==> config.mk <==
export PLATFORM = ihp-sg13g2
export DESIGN_NAME = avalon_led_gpio
export DESIGN_NICKNAME = d
export VERILOG_FILES = /design/src/rtl/avalon_led_gpio.sv
export SDC_FILE = /design/constraint.sdc
export NUM_CORES = 1
export LEC_CHECK = 0
export BUFFER_PORTS_ARGS = -buffer_cell sg13g2_buf_2
export CAP_MARGIN = 10
export CORE_MARGIN = 18
export CORE_UTILIZATION = 35
export CTS_CLUSTER_SIZE = 7
export DETAILED_ROUTE_END_ITERATION = 8
export MAX_ROUTING_LAYER = Metal4
export SYNTH_ARGS = -nofsm -noshare
export SYNTH_HDL_FRONTEND = slang
export SYNTH_SLANG_ARGS = --single-unit
==> constraint.sdc <==
create_clock -name clk -period 2.57 [get_ports clk]
set_input_delay 0.514 -clock clk [delete_from_list [all_inputs] [get_ports clk]]
set_output_delay 0.514 -clock clk [all_outputs]
set_load 0.1 [all_outputs]
==> src/rtl/avalon_led_gpio.sv <==
// Avalon-MM LED peripheral: OUT/SET/CLR/TOG/BMASK/PERIOD/STATUS register file
// with a prescaled blink engine XORed onto the masked LEDs. Read latency is 1.
module avalon_led_gpio #(
  parameter int LED_WIDTH    = 8,
  parameter int PERIOD_WIDTH = 24,
  parameter int PERIOD_RESET = 6000000
) (
  input  logic                 clk,
  input  logic                 reset,
  input  logic [2:0]           avs_address,
  input  logic                 avs_read,
  input  logic                 avs_write,
  input  logic [31:0]          avs_writedata,
  input  logic [3:0]           avs_byteenable,
  output logic [31:0]          avs_readdata,
  output logic                 avs_readdatavalid,
  output logic                 avs_waitrequest,
  output logic [LED_WIDTH-1:0] led_signal
);

  localparam logic [2:0] A_OUT    = 3'd0;
  localparam logic [2:0] A_SET    = 3'd1;
  localparam logic [2:0] A_CLR    = 3'd2;
  localparam logic [2:0] A_TOG    = 3'd3;
  localparam logic [2:0] A_BMASK  = 3'd4;
  localparam logic [2:0] A_PERIOD = 3'd5;
  localparam logic [2:0] A_STATUS = 3'd6;

  function automatic logic [31:0] lane_mask(input logic [3:0] be);
    return {{8{be[3]}}, {8{be[2]}}, {8{be[1]}}, {8{be[0]}}};
  endfunction

  function automatic logic [LED_WIDTH-1:0] merge_led(input logic [LED_WIDTH-1:0] old,
                                                     input logic [LED_WIDTH-1:0] wd,
                                                     input logic [LED_WIDTH-1:0] m);
    return (old & ~m) | (wd & m);
  endfunction

  function automatic logic [PERIOD_WIDTH-1:0] merge_per(input logic [PERIOD_WIDTH-1:0] old,
                                                        input logic [PERIOD_WIDTH-1:0] wd,
                                                        input logic [PERIOD_WIDTH-1:0] m);
    return (old & ~m) | (wd & m);
  endfunction

  logic [LED_WIDTH-1:0]    out_q, out_nx, bmask_q, bmask_nx;
  logic [PERIOD_WIDTH-1:0] period_q, period_nx, cnt_q, cnt_nx;
  logic                    phase_q, phase_nx, period_wr;
  logic [31:0]             wmask, rdata_p0, rdata_p1;
  logic [LED_WIDTH-1:0]    m_led, wbits;
  logic                    vld_p1;
  logic                    unused_bits;

  assign avs_waitrequest   = 1'b0;
  assign avs_readdata      = rdata_p1;
  assign avs_readdatavalid = vld_p1;
  assign unused_bits       = ^{avs_writedata, wmask};

  always_comb begin
    wmask     = lane_mask(avs_byteenable);
    m_led     = wmask[LED_WIDTH-1:0];
    wbits     = avs_writedata[LED_WIDTH-1:0] & m_led;
    out_nx    = out_q;
    bmask_nx  = bmask_q;
    period_nx = period_q;
    period_wr = 1'b0;
    if (avs_write) begin
      case (avs_address)
        A_OUT:    out_nx   = merge_led(out_q, avs_writedata[LED_WIDTH-1:0], m_led);
        A_SET:    out_nx   = out_q | wbits;
        A_CLR:    out_nx   = out_q & ~wbits;
        A_TOG:    out_nx   = out_q ^ wbits;
        A_BMASK:  bmask_nx = merge_led(bmask_q, avs_writedata[LED_WIDTH-1:0], m_led);
        A_PERIOD: begin
          period_nx = merge_per(period_q, avs_writedata[PERIOD_WIDTH-1:0],
                                wmask[PERIOD_WIDTH-1:0]);
          period_wr = 1'b1;
        end
        default: ;
      endcase
    end

    // >= compare lets a shrinking period wrap immediately instead of overshooting
    cnt_nx   = cnt_q + PERIOD_WIDTH'(1);
    phase_nx = phase_q;
    if (period_wr) begin
      cnt_nx = '0;
    end else if (period_q == '0) begin
      cnt_nx   = '0;
      phase_nx = 1'b0;
    end else if (cnt_q >= period_q - PERIOD_WIDTH'(1)) begin
      cnt_nx   = '0;
      phase_nx = ~phase_q;
    end

    case (avs_address)
      A_OUT, A_SET, A_CLR, A_TOG: rdata_p0 = 32'(out_q);
      A_BMASK:  rdata_p0 = 32'(bmask_q);
      A_PERIOD: rdata_p0 = 32'(period_q);
      A_STATUS: rdata_p0 = 32'({cnt_q, phase_q});
      default:  rdata_p0 = '0;
    endcase
  end

  // stage p1: register file, blink state, LED drive and read response
  always_ff @(posedge clk or negedge reset) begin
    if (!reset) begin
      out_q      <= '0;
      bmask_q    <= '0;
      period_q   <= PERIOD_WIDTH'(PERIOD_RESET);
      cnt_q      <= '0;
      phase_q    <= 1'b0;
      led_signal <= '0;
      rdata_p1   <= '0;
      vld_p1     <= 1'b0;
    end else begin
      out_q      <= out_nx;
      bmask_q    <= bmask_nx;
      period_q   <= period_nx;
      cnt_q      <= cnt_nx;
      phase_q    <= phase_nx;
      led_signal <= out_nx ^ (bmask_nx & {LED_WIDTH{phase_nx}});
      vld_p1     <= avs_read;
      if (avs_read) rdata_p1 <= rdata_p0;
    end
  end

endmodule
After elaboration in Yosys (flattened, before gate mapping). Index checks and enable logic that the tools add are counted.

Register bits: 106. Bits of input ports: 43. Output and inout port bits: 42. Logic and storage cells: 51.

Add/sub/neg operators: 2. $lt $le $gt $ge: 1. Equality and inequality tests: 6. Mux-type cells: 13. Bitwise logic cells: 17. Reduce and logical (&&, ||, !) cells: 4.

Operators by type and width (number): 25-bit case mux with 4 select lines (1); 24-bit 2-to-1 mux (3); 24-bit bitwise AND (2); 8-bit bitwise AND (5); 8-bit case mux with 4 select lines (1); 24-bit by 1-bit adder with 24-bit output (second input constant) (1); 24-bit >= comparator (1); 24-bit logical NOT (1); 8-bit 2-to-1 mux (3); 24-bit inverter (1); 24-bit OR (1); 8-bit OR (3); 24-bit by 1-bit subtractor with 24-bit output (second input constant) (1); 8-bit inverter (2); 8-bit XOR (2); 3-bit equality test (second input constant) (3); 3-bit by 2-bit equality test with 1-bit output (second input constant) (2); 1-bit 2-to-1 mux (5); 4-bit OR reduction (1); 3-bit by 1-bit equality test with 1-bit output (second input constant) (1); 3-bit logical NOT (1); 2-bit AND reduction (1); 1-bit inverter (1).

Longest topological paths before layout. Gate-level depths: netlist of run 1.

Word-level depth: 7. Depth in mapped cells: 17.

Least setup slack after synthesis of run 1. Ideal clock, no wire load.

Path type: input -> register. Start point: input port avs_address[0]. End point: register led_signal[6]. Library setup time: 0.121 ns. Arrival: 2.095 ns. Required time: 2.449 ns. Slack: 0.354 ns. Stages on the path: 15. Cells stage by stage: buf_1 > inv_1 > nor2_1 > and2_1 > buf_1 > and2_1 > buf_1 > nor3_1 > buf_2 > and3_1 > a21o_1 > buf_4 > buf_2 > or4_1 > nand4_1.

Word-level cells in the longest chain between the ends: 6. Elaborated cells on any way between the ends: 15. Classes of those cells: eq/ne (5); mux (7); bitwise (2); reduce/logical (1).

Ends and longest elaborated chain: start: declaration (line 10) `input logic [2:0] avs_address,`; 3-bit equality test (line 67) `case (avs_address)`; 1-bit 2-to-1 mux (line 67); 1-bit 2-to-1 mux (line 66) `if (avs_write) begin`; 1-bit 2-to-1 mux (line 85) `if (period_wr) begin`; 8-bit bitwise AND (line 121) `led_signal <= out_nx ^ (bmask_nx & {LED_WIDTH{phase_nx}});`; 8-bit XOR (*) (line 121); end signal: assignment (line 121); end: declaration (line 18) `output logic [LED_WIDTH-1:0] led_signal`.

Mark *: on every way between the ends. The rest lies on a longest branch, timed or not. A chain may end at the register's enable or synchronous reset.

Final worst setup path of run 1.
Start point: register period_q[2]. End point: register led_signal[7].

Word-level cells in the longest chain between the ends: 7. Elaborated cells on any way between the ends: 8. Classes of those cells: add/sub (1); order compare (1); mux (3); bitwise (2); reduce/logical (1).

Ends and longest elaborated chain: start: declaration (line 46) `logic [PERIOD_WIDTH-1:0] period_q, period_nx, cnt_q, cnt_nx;`; start signal: assignment (line 109) `period_q <= PERIOD_WIDTH'(PERIOD_RESET);`; start signal: assignment (line 118) `period_q <= period_nx;`; 24-bit by 1-bit subtractor with 24-bit output (line 90) `end else if (cnt_q >= period_q - PERIOD_WIDTH'(1)) begin`; 24-bit >= comparator (line 90); 1-bit 2-to-1 mux (line 90); 1-bit 2-to-1 mux (*) (line 87) `end else if (period_q == '0) begin`; 1-bit 2-to-1 mux (*) (line 85); 8-bit bitwise AND (*) (line 121); 8-bit XOR (*) (line 121).

Marks and branches as above.

==> flow_metrics.py, run 1 <==
metrics = {
    "sta": {
        "tightest_slew_ps": 364.1,
        "drv_fanout": 1,
        "period_minus_slack_ps": 2362,
        "max_freq_ghz": 0.4234,
        "final-hold-violation-count": 0,
        "rsz0062_at_grt": "false",
        "maxSlewViolCount": 0,
        "skew_ps": 8.872,
        "setup-violations-final": 0,
        "fin_tns_setup_ps": 0,
        "relSlewSlack_pct": 85.48,
        "holdWs_ps": 295.7,
        "post-route-period-util_pct": 91.91,
    },
    "run": {
        "drv_cap": 0,
    },
    "routing": {
        "drtAntennaViolNets": 0,
        "firstDrtPassIters": 5,
        "drt_iter0_markers": 382,
        "wl_per_cell_um": 27.01,
        "viasPerCell": 6.378,
        "vias": 5887,
        "drt_wl_total_um": 24930,
        "highest_layer": "Metal4",
        "metal2_length_um": 13460,
        "drc_errors": 0,
        "routed-wl-metal3_um": 10730,
        "wl_metal4_um": 748,
    },
    "logic_synthesis": {
        "yosysMostFrequentCell": "dfrbpq_1",
        "synth.area.top_cells": "dfrbpq_1, mux2_1, a21oi_1, nor2_1, buf_1",
        "synth_common_cells": "dfrbpq_1, nor2_1, a21oi_1, buf_1, nand2_1",
        "synthCells": 820,
        "syn-cell-area_um2": 12020,
        "syn_area_per_cell_um2": 14.66,
        "ys_seq_elements": 99,
        "synth_ff_type": "dfrbpq_1",
        "ys_seq_area_share_pct": 40.35,
        "synth.yosys.warnings": 1,
        "yosysTopAreaCell": "dfrbpq_1",
        "netlist.area_leader.share_pct": 40.35,
        "synth_cell_types": 35,
    },
    "critical_path": {
        "path_class": "register to register",
        "crit_fanout": 7,
        "endpoint_kind": "register",
        "crit_family": "simple AND/OR/NAND/NOR gates",
        "slowest_delay_ps": 320,
        "crit_path_frequent_cell": "o21ai_1",
        "rrSetupSlack_ps": 210,
        "arrival_ps": 2520,
        "required_ps": 2730,
        "start_kind": "register",
        "crit_slowest_cell": "or4_2",
        "path_cells": "or4_1 > or4_2 > o21ai_1 > nand2_1 > a221oi_1 > nor4_1 > nor4_2 > o21ai_1 > nor2_2 > buf_8 > buf_2 > mux2_1 > nand4_1",
        "cp_num_buf_inv": 2,
    },
    "finish": {
        "antenna_cells": 0,
        "fill_cells": 2159,
        "fin_nets": 955,
        "finish.utilization_pct": 39.80,
        "syn2layout_area_growth_pct": 11.02,
        "drive_gt1_share_pct": 13.33,
    },
    "placed_design": {
        "gp_congestion": 0.6049,
        "dp_hpwl_um": 19670,
        "port_buffers": 67,
    },
    "die": {
        "initial_core_util_pct": 35.85,
        "taps": 0,
        "fp.coreArea_um2": 33530,
        "die_h_um": 221.3,
        "die_w_um": 221.3,
        "ios": 85,
        "fp-row-count": 48,
        "dieArea_um2": 48980,
    },
    "min_path": {
        "hold_class": "register to register",
    },
    "power_and_ir_drop": {
        "power_mw": 5.406,
        "ir_worst_vdd_mv": 6.395,
        "cellLeakagePower_nw": 1316,
        "pwr_density_cell_nw_per_um2": 405.1,
    },
    "cts": {
        "clk_latency_ps": 310,
        "cts_made_buffers": 17,
        "cts.sinks": 99,
        "cts_buffer_depth": 2,
        "cts_htree_levels": 4,
        "cts-hold-fix-buffers": 0,
        "cts_tree": "built",
        "root_buffer": "buf_8",
        "clkSlewWorstSetupHoldPaths_ps": 30,
    },
    "global_routing": {
        "grt_usage_pct": 9.552,
        "grt-ovfl-total": 0,
        "grt_max_degree": 17,
        "grt_pass1_wl_um": 38900,
        "grt_pass1_vias": 5868,
        "antenna_found_initial": 0,
    },
    "status": {
        "violations": "fanout limit",
        "status": "complete, but fails checks",
    },
}
-- tightest hold or removal path: cells and delay by family, from the launching register on --
family,cells,cell delay (ps)
AND/OR/NAND/NOR,1,60
AO/OA/AOI/OAI,1,30
flip-flops,1,170
-- per-stage QoR --
stage / setup slack [ps] / instances / cell area, µm²
after CTS: 95.12 / 920 / 13300
after global routing: 9.177 / 923 / 13340
after floorplan: 354.2 / 827 / 12070
after detailed placement: 121.3 / 890 / 12480
after global placement: 168.1 / 890 / 12480
final: 207.9 / 923 / 13340
-- kinds of logic after synthesis --
group	synth area share [%]
flip-flops	40.35
other	0.06038
buffers and inverters	9.541
AO/OA/AOI/OAI	14.01
AND/OR/NAND/NOR	25.53
XOR/XNOR	4.468
multiplexers	6.038
-- report_power, final --
part           switching (mW)  internal, mW  total (mW)
clock                   0.495         0.948        1.44
sequential              0.148          2.44        2.59
combinational           0.925         0.450        1.38
total                    1.57          3.84        5.41
-- what timing repair did --
item                       4_1_cts  5_1_grt
setup endpoints to repair        0       31
setup buffers                    0        3
resized for setup                0        3
-- layout by cell type (no fill, tap or decap), types with 12 or more instances in the layout --
cell type  count
xnor2_1       31
inv_1         60
and4_1        12
nand4_1       14
mux2_1        40
nor2_1        82
nor3_1        30
and2_1        22
buf_16        16
a21oi_1       78
a22oi_1       31
buf_1         81
nor2_2        22
dfrbpq_1      99
o21ai_1       49
buf_2         72
nand3_1       21
nand2_1       62
-- path summary, 6_finish.rpt --
kind                                          to  cells past startpoint        startpoint
worst max-delay path               led_signal[7]                     13       period_q[2]
worst min-delay path            avs_readdata[11]                      2  avs_readdata[11]
worst max register to register     led_signal[7]                     13       period_q[2]
worst min register to register  avs_readdata[11]                      2  avs_readdata[11]
max in group asynchronous       avs_readdata[13]                      4             reset
min in group asynchronous        avs_readdata[0]                      2             reset
-- metal layers --
metal	up-vias	track usage [%]
Metal1	3068	-
Metal2	2673	17.60
Metal3	146	10.73
Metal4	0	0
Metal5	-	-
-- state kept, by name, indices dropped and copies added, names as in the netlist --
signal,flops
out_q,8
cnt_q,24
phase_q,1
led_signal,8
avs_readdata,25
bmask_q,8
avs_readdatavalid,1
period_q,24
-- layout make-up --
cell class | count | area [µm²] | area share (%)
clock inverters | 13 | 70.76 | 0.5303
clock buffers | 17 | 749.3 | 5.615
tie cells | 8 | 58.06 | 0.4351
repair buffers | 158 | 1332 | 9.980
inverters | 47 | 255.8 | 1.917
multi-input cells | 581 | 6029 | 45.18
flip-flops and latches | 99 | 4850 | 36.34
Power figures use the tool's default switching activity.
==> inputs of run 2 (changes only) <==
Settings changed: CORE_UTILIZATION 35 to 59, PLACE_DENSITY set to 0.82.
==> flow_metrics.py, run 2 (synthesized netlist as in run 1, its figures left out) <==
metrics = {
    "status": {
        "status": "complete, but fails checks",
        "violations": "fanout limit",
    },
    "critical_path": {
        "crit_slowest_cell": "or4_1",
        "endpoint_kind": "register",
        "path_cells": "or4_1 > or4_1 > buf_1 > a221oi_1 > nor2b_1 > a21oi_1 > or2_1 > o21ai_1 > buf_2 > a221oi_1 > buf_2 > nor2_2 > buf_4 > buf_4 > or4_1 > nand4_1",
        "arrival_ps": 2600,
        "crit_family": "simple AND/OR/NAND/NOR gates",
        "slowest_delay_ps": 320,
        "crit_fanout": 8,
        "crit_path_frequent_cell": "or4_1",
        "start_kind": "register",
        "required_ps": 2730,
        "path_class": "register to register",
        "cp_num_buf_inv": 5,
    },
    "die": {
        "initial_core_util_pct": 60.49,
        "dieArea_um2": 31950,
        "taps": 0,
        "die_w_um": 178.7,
        "die_h_um": 178.7,
        "fp-row-count": 37,
        "ios": 85,
        "fp.coreArea_um2": 19870,
    },
    "routing": {
        "wl_metal4_um": 1995,
        "vias": 6277,
        "routed-wl-metal3_um": 10180,
        "firstDrtPassIters": 5,
        "drt_iter0_markers": 516,
        "wl_per_cell_um": 26.10,
        "drtAntennaViolNets": 0,
        "drt_wl_total_um": 24240,
        "metal2_length_um": 12070,
        "drc_errors": 0,
        "viasPerCell": 6.757,
    },
    "global_routing": {
        "grt_usage_pct": 14.76,
        "antenna_found_initial": 0,
        "grt_pass1_vias": 6094,
        "grt-ovfl-total": 0,
        "grt_max_degree": 17,
        "grt_pass1_wl_um": 39790,
    },
    "sta": {
        "maxSlewViolCount": 0,
        "rsz0062_at_grt": "true",
        "max_freq_ghz": 0.4100,
        "tightest_slew_ps": 363.1,
        "post-route-period-util_pct": 94.91,
        "period_minus_slack_ps": 2439,
        "setup-violations-final": 0,
        "relSlewSlack_pct": 85.52,
        "skew_ps": 9.218,
        "drv_fanout": 1,
        "final-hold-violation-count": 0,
    },
    "finish": {
        "final_common_cell": "dfrbpq_1",
        "fill_cells": 958,
        "fin_area_um2": 13390,
        "syn2layout_area_growth_pct": 11.37,
        "largest_register_ffs": 25,
        "antenna_cells": 0,
        "final_cell_mix": "dfrbpq_1, buf_1, nor2_1",
        "drive_gt1_share_pct": 13.46,
        "finish.utilization_pct": 67.37,
        "fin_nets": 961,
    },
    "power_and_ir_drop": {
        "cellLeakagePower_nw": 488.3,
        "pwr_density_cell_nw_per_um2": 402.5,
        "ir_worst_vdd_mv": 4.577,
    },
    "cts": {
        "cts_tree": "built",
        "cts_made_buffers": 17,
        "cts_buffer_depth": 2,
        "cts.sinks": 99,
        "clk_latency_ps": 300,
        "cts_htree_levels": 4,
        "root_buffer": "buf_8",
        "clkSlewWorstSetupHoldPaths_ps": 30,
    },
    "placed_design": {
        "dp_hpwl_um": 19030,
        "gp_congestion": 0.6787,
        "port_buffers": 67,
        "placed_area_um2": 12470,
    },
    "min_path": {
        "hold_class": "register to register",
    },
    "run": {
        "drv_cap": 0,
    },
}
==> run 2: changes by cell type in the layout (fill, tap and decap cells not counted), sizes merged <==
cell  previous run  this run
buf            175       181
==> run 2: metal layers <==
metal   part of all wire (%)  global-route usage (%)  vias to the layer above
Metal5                     0                       -                        -
Metal4                   8.2                  0.7518                        0
Metal3                    42                   15.24                      362
Metal2                    50                   28.14                     2821
Metal1                     -                       -                     3094
==> run 2: path summary, 6_finish.rpt <==
path,start,endpoint,slack (ps),cells past startpoint
max,period_q[3],led_signal[2],130,16
max reg2reg,period_q[3],led_signal[2],130,16
max in group asynchronous,reset,avs_readdata[15],1420,4
min,avs_readdata[24],avs_readdata[24],290,2
min reg2reg,avs_readdata[24],avs_readdata[24],290,2
min in group asynchronous,reset,avs_readdata[1],440,1
==> run 2: metrics by stage <==
stage / hold slack (ps) / worst slack, ps / power (mW) / setup TNS [ps] / cells
after CTS: 291.9 / 58.95 / 5.393 / 0 / 920
after global placement: 280.3 / 173.6 / 3.899 / 0 / 890
after detailed placement: 283.1 / 81.13 / 3.958 / 0 / 890
after floorplan: 289.5 / 354.2 / 3.653 / 0 / 827
after global routing: 299.1 / -5.917 / 5.622 / -5.917 / 929
final: 290.8 / 130.8 / 5.388 / 0 / 929
==> run 2: layout make-up <==
cell class              count  area [µm²]  share of cell area (%)
multi-input cells         581        6031                   45.05
flip-flops and latches     99        4850                   36.23
repair buffers            164        1372                   10.25
clock buffers              17       749.3                   5.598
inverters                  47       255.8                   1.911
clock inverters            13       70.76                  0.5286
tie cells                   8       58.06                  0.4337
==> run 2: timing repair <==
item,CTS,global route
hold buffers,0,0
gates resized for setup,0,2
setup buffers,0,9
endpoints found under the setup margin,0,32
==> run 2: where the power goes <==
part           internal, mW  switching [mW]
clock network         0.947           0.479
logic                 0.447           0.934
registers              2.44           0.142
==> run 2: worst min-delay path, cell delays in order, from the launching register on <==
cell and delay (ps):
dfrbpq_1 170, inv_1 30, o21ai_1 50
==> inputs of run 3 (changes only) <==
Settings changed: ABC_AREA set to 1, CORE_UTILIZATION 59 to 50, PLACE_DENSITY 0.82 to 0.73.
==> flow_metrics.py, run 3 <==
metrics = {
    "logic_synthesis": {
        "syn_area_per_cell_um2": 14.29,
        "synth_common_cells": "nand2_1, dfrbpq_1, inv_1, nor2_1, o21ai_1",
        "yosysTopAreaCell": "dfrbpq_1",
        "ys_seq_area_share_pct": 49.93,
        "synth.area.top_cells": "dfrbpq_1, nand2_1, nor2_1, inv_1, a22oi_1",
        "synth_ff_type": "dfrbpq_1",
        "ys_seq_elements": 99,
        "synthCells": 680,
        "syn-cell-area_um2": 9714,
        "synth_cell_types": 30,
        "synth.yosys.warnings": 1,
        "netlist.area_leader.share_pct": 49.93,
        "yosysMostFrequentCell": "nand2_1",
    },
    "sta": {
        "relSlewSlack_pct": 81.35,
        "post-route-period-util_pct": 94.89,
        "maxSlewViolCount": 0,
        "fin_tns_setup_ps": 0,
        "holdWs_ps": 275.7,
        "setup-violations-final": 0,
        "final-hold-violation-count": 0,
        "period_minus_slack_ps": 2439,
        "setup_ws_ps": 131.3,
        "rsz0062_at_grt": "true",
        "tightest_slew_ps": 467.7,
        "max_freq_ghz": 0.4101,
        "skew_ps": 5.300,
        "drv_fanout": 1,
    },
    "finish": {
        "fin_area_um2": 11640,
        "syn2layout_area_growth_pct": 19.87,
        "antenna_cells": 0,
        "largest_register_ffs": 25,
        "finish.utilization_pct": 61.69,
        "final_cell_mix": "nand2_1, inv_1, dfrbpq_1",
        "finalNonFillerCells": 831,
        "fill_cells": 1000,
        "fin_nets": 863,
        "drive_gt1_share_pct": 17.45,
        "final_common_cell": "nand2_1",
    },
    "global_routing": {
        "grtUsagemetal2_pct": 22.95,
        "grt_max_degree": 17,
        "antenna_found_initial": 0,
        "grt_pass1_vias": 5047,
        "grt-ovfl-total": 0,
        "grt_usage_pct": 11.96,
        "grt_pass1_wl_um": 31130,
        "grtUsagemetal3_pct": 12.66,
        "use_metal4_pct": 0.04422,
        "top_usage_layer": "Metal2",
    },
    "critical_path": {
        "crit_fanout": 4,
        "r2r_cells": 24,
        "rrSetupSlack_ps": 130,
        "r2r-start": "period_q[1]",
        "path_class": "register to register",
        "r2r-end": "led_signal[3]",
        "worstSetupStartpoint": "period_q[1]",
        "start_kind": "register",
        "endpoint_kind": "register",
        "required_ps": 2750,
        "arrival_ps": 2620,
    },
    "run": {
        "drv_cap": 0,
    },
    "routing": {
        "drt_wl_total_um": 19220,
        "metal2_length_um": 10450,
        "firstDrtPassIters": 5,
        "wl_per_cell_um": 23.13,
        "wl_metal4_um": 704,
        "drc_errors": 0,
        "viasPerCell": 6.024,
        "routed-wl-metal3_um": 8064,
        "drt_iter0_markers": 333,
        "vias": 5006,
        "drtAntennaViolNets": 0,
    },
    "min_path": {
        "whs_path_depth": 1,
        "hold_class": "register to register",
        "min_to": "cnt_q[0]",
        "worstHoldStart": "cnt_q[0]",
    },
    "die": {
        "die_w_um": 175.4,
        "die_h_um": 175.4,
        "dieArea_um2": 30760,
        "fp.coreArea_um2": 18880,
        "taps": 0,
        "ios": 85,
        "fp-row-count": 36,
        "initial_core_util_pct": 51.46,
    },
    "cts": {
        "cts_htree_levels": 4,
        "clkSlewWorstSetupHoldPaths_ps": 30,
        "root_buffer": "buf_8",
        "cts.sinks": 99,
        "clk_latency_ps": 300,
        "cts_buffer_depth": 2,
        "cts_made_buffers": 17,
        "cts_tree": "built",
    },
    "status": {
        "violations": "fanout limit",
        "status": "complete, but fails checks",
    },
    "power_and_ir_drop": {
        "pwr-share-clk_pct": 28.3,
        "pwr-share-seq_pct": 51.3,
        "pwr-share-comb_pct": 20.3,
        "pwr_density_cell_nw_per_um2": 429.1,
        "ir_worst_vdd_mv": 4.300,
        "netSwitchingFraction_pct": 25.97,
        "power_mw": 4.997,
        "intPower_mw": 3.699,
        "cellLeakagePower_nw": 517.4,
        "power_switching_mw": 1.297,
    },
    "placed_design": {
        "gp_congestion": 0.6271,
        "placed_area_um2": 10520,
        "port_buffers": 67,
        "post-place-ws_ps": 32.61,
        "placedCellCount": 778,
        "dp_hpwl_um": 14860,
    },
}
-- run 3: cell types whose count changed in the layout (fill, tap and decap cells not counted), sizes merged, moves of 12 or more --
cell / delta
xnor2: -23
or4: -12
nor2: -21
a21oi: -36
mux2: -36
nor4: -13
and2: -21
inv: +41
and4: -12
buf: -19
nand2: +79
-- run 3: cell type report --
type	instances	area [µm²]	area share, %
sequential	99	4857	41.71
multi-input combinational	461	4195	36.02
timing repair buffer	145	1236	10.61
clock buffer	17	749.3	6.435
inverter	88	479.0	4.113
clock inverter	13	70.76	0.6077
tie	8	58.06	0.4986
-- run 3: kinds of logic after synthesis --
kind of cell	synth area share, %
other	0.07472
AO/OA/AOI/OAI	13.86
buffers and inverters	7.771
multiplexers	0.7472
AND/OR/NAND/NOR	26.12
flip-flops	49.93
XOR/XNOR	1.494
-- run 3: per-layer routing --
metal | vias to the layer above | part of all wire, %
Metal5 | - | 0
Metal4 | 0 | 3.7
Metal3 | 140 | 42
Metal2 | 2272 | 54
Metal1 | 2594 | -
-- run 3: power groups by stage --
stage / Clock, mW / Combinational (mW) / Sequential [mW]
after detailed placement: 0 / 0.967 / 2.57
after global placement: 0 / 0.938 / 2.57
after floorplan: 0 / 0.462 / 2.82
after global routing: 1.50 / 1.11 / 2.59
final: 1.42 / 1.02 / 2.57
after CTS: 1.44 / 0.969 / 2.56
-- run 3: how the worst max path moves through the flow --
stage	endpoint	slack (ps)	depth (start not counted)
after floorplan	led_signal[6]	260	22
after global placement	cnt_q[22]	170	26
after detailed placement	cnt_q[23]	30	26
after CTS	cnt_q[23]	40	26
after global routing	led_signal[4]	-100	24
final	led_signal[3]	130	24
-- run 3: repair_timing --
item,4_1_cts,5_1_grt
pin swaps,0,19
setup buffers,0,23
setup endpoints to repair,1,33
resized for setup,1,32
hold buffers,0,0
-- run 3: worst max-delay path, cell delays in order (launching register included) --
cell	delay [ps]
dfrbpq_2	200
nor2_2	100
nand3_1	130
nor2_2	110
nand2_2	90
nor2_2	90
nand3_1	120
nor2_2	130
buf_2	110
nand4_1	90
buf_2	120
nor2_2	70
xnor2_1	120
buf_1	100
a21oi_2	80
nand2_2	60
nor2_2	60
nand2_2	50
nand2_2	50
nand3_1	90
nand2_2	90
buf_2	110
nand3_1	70
nand2_1	40
nand2_1	50
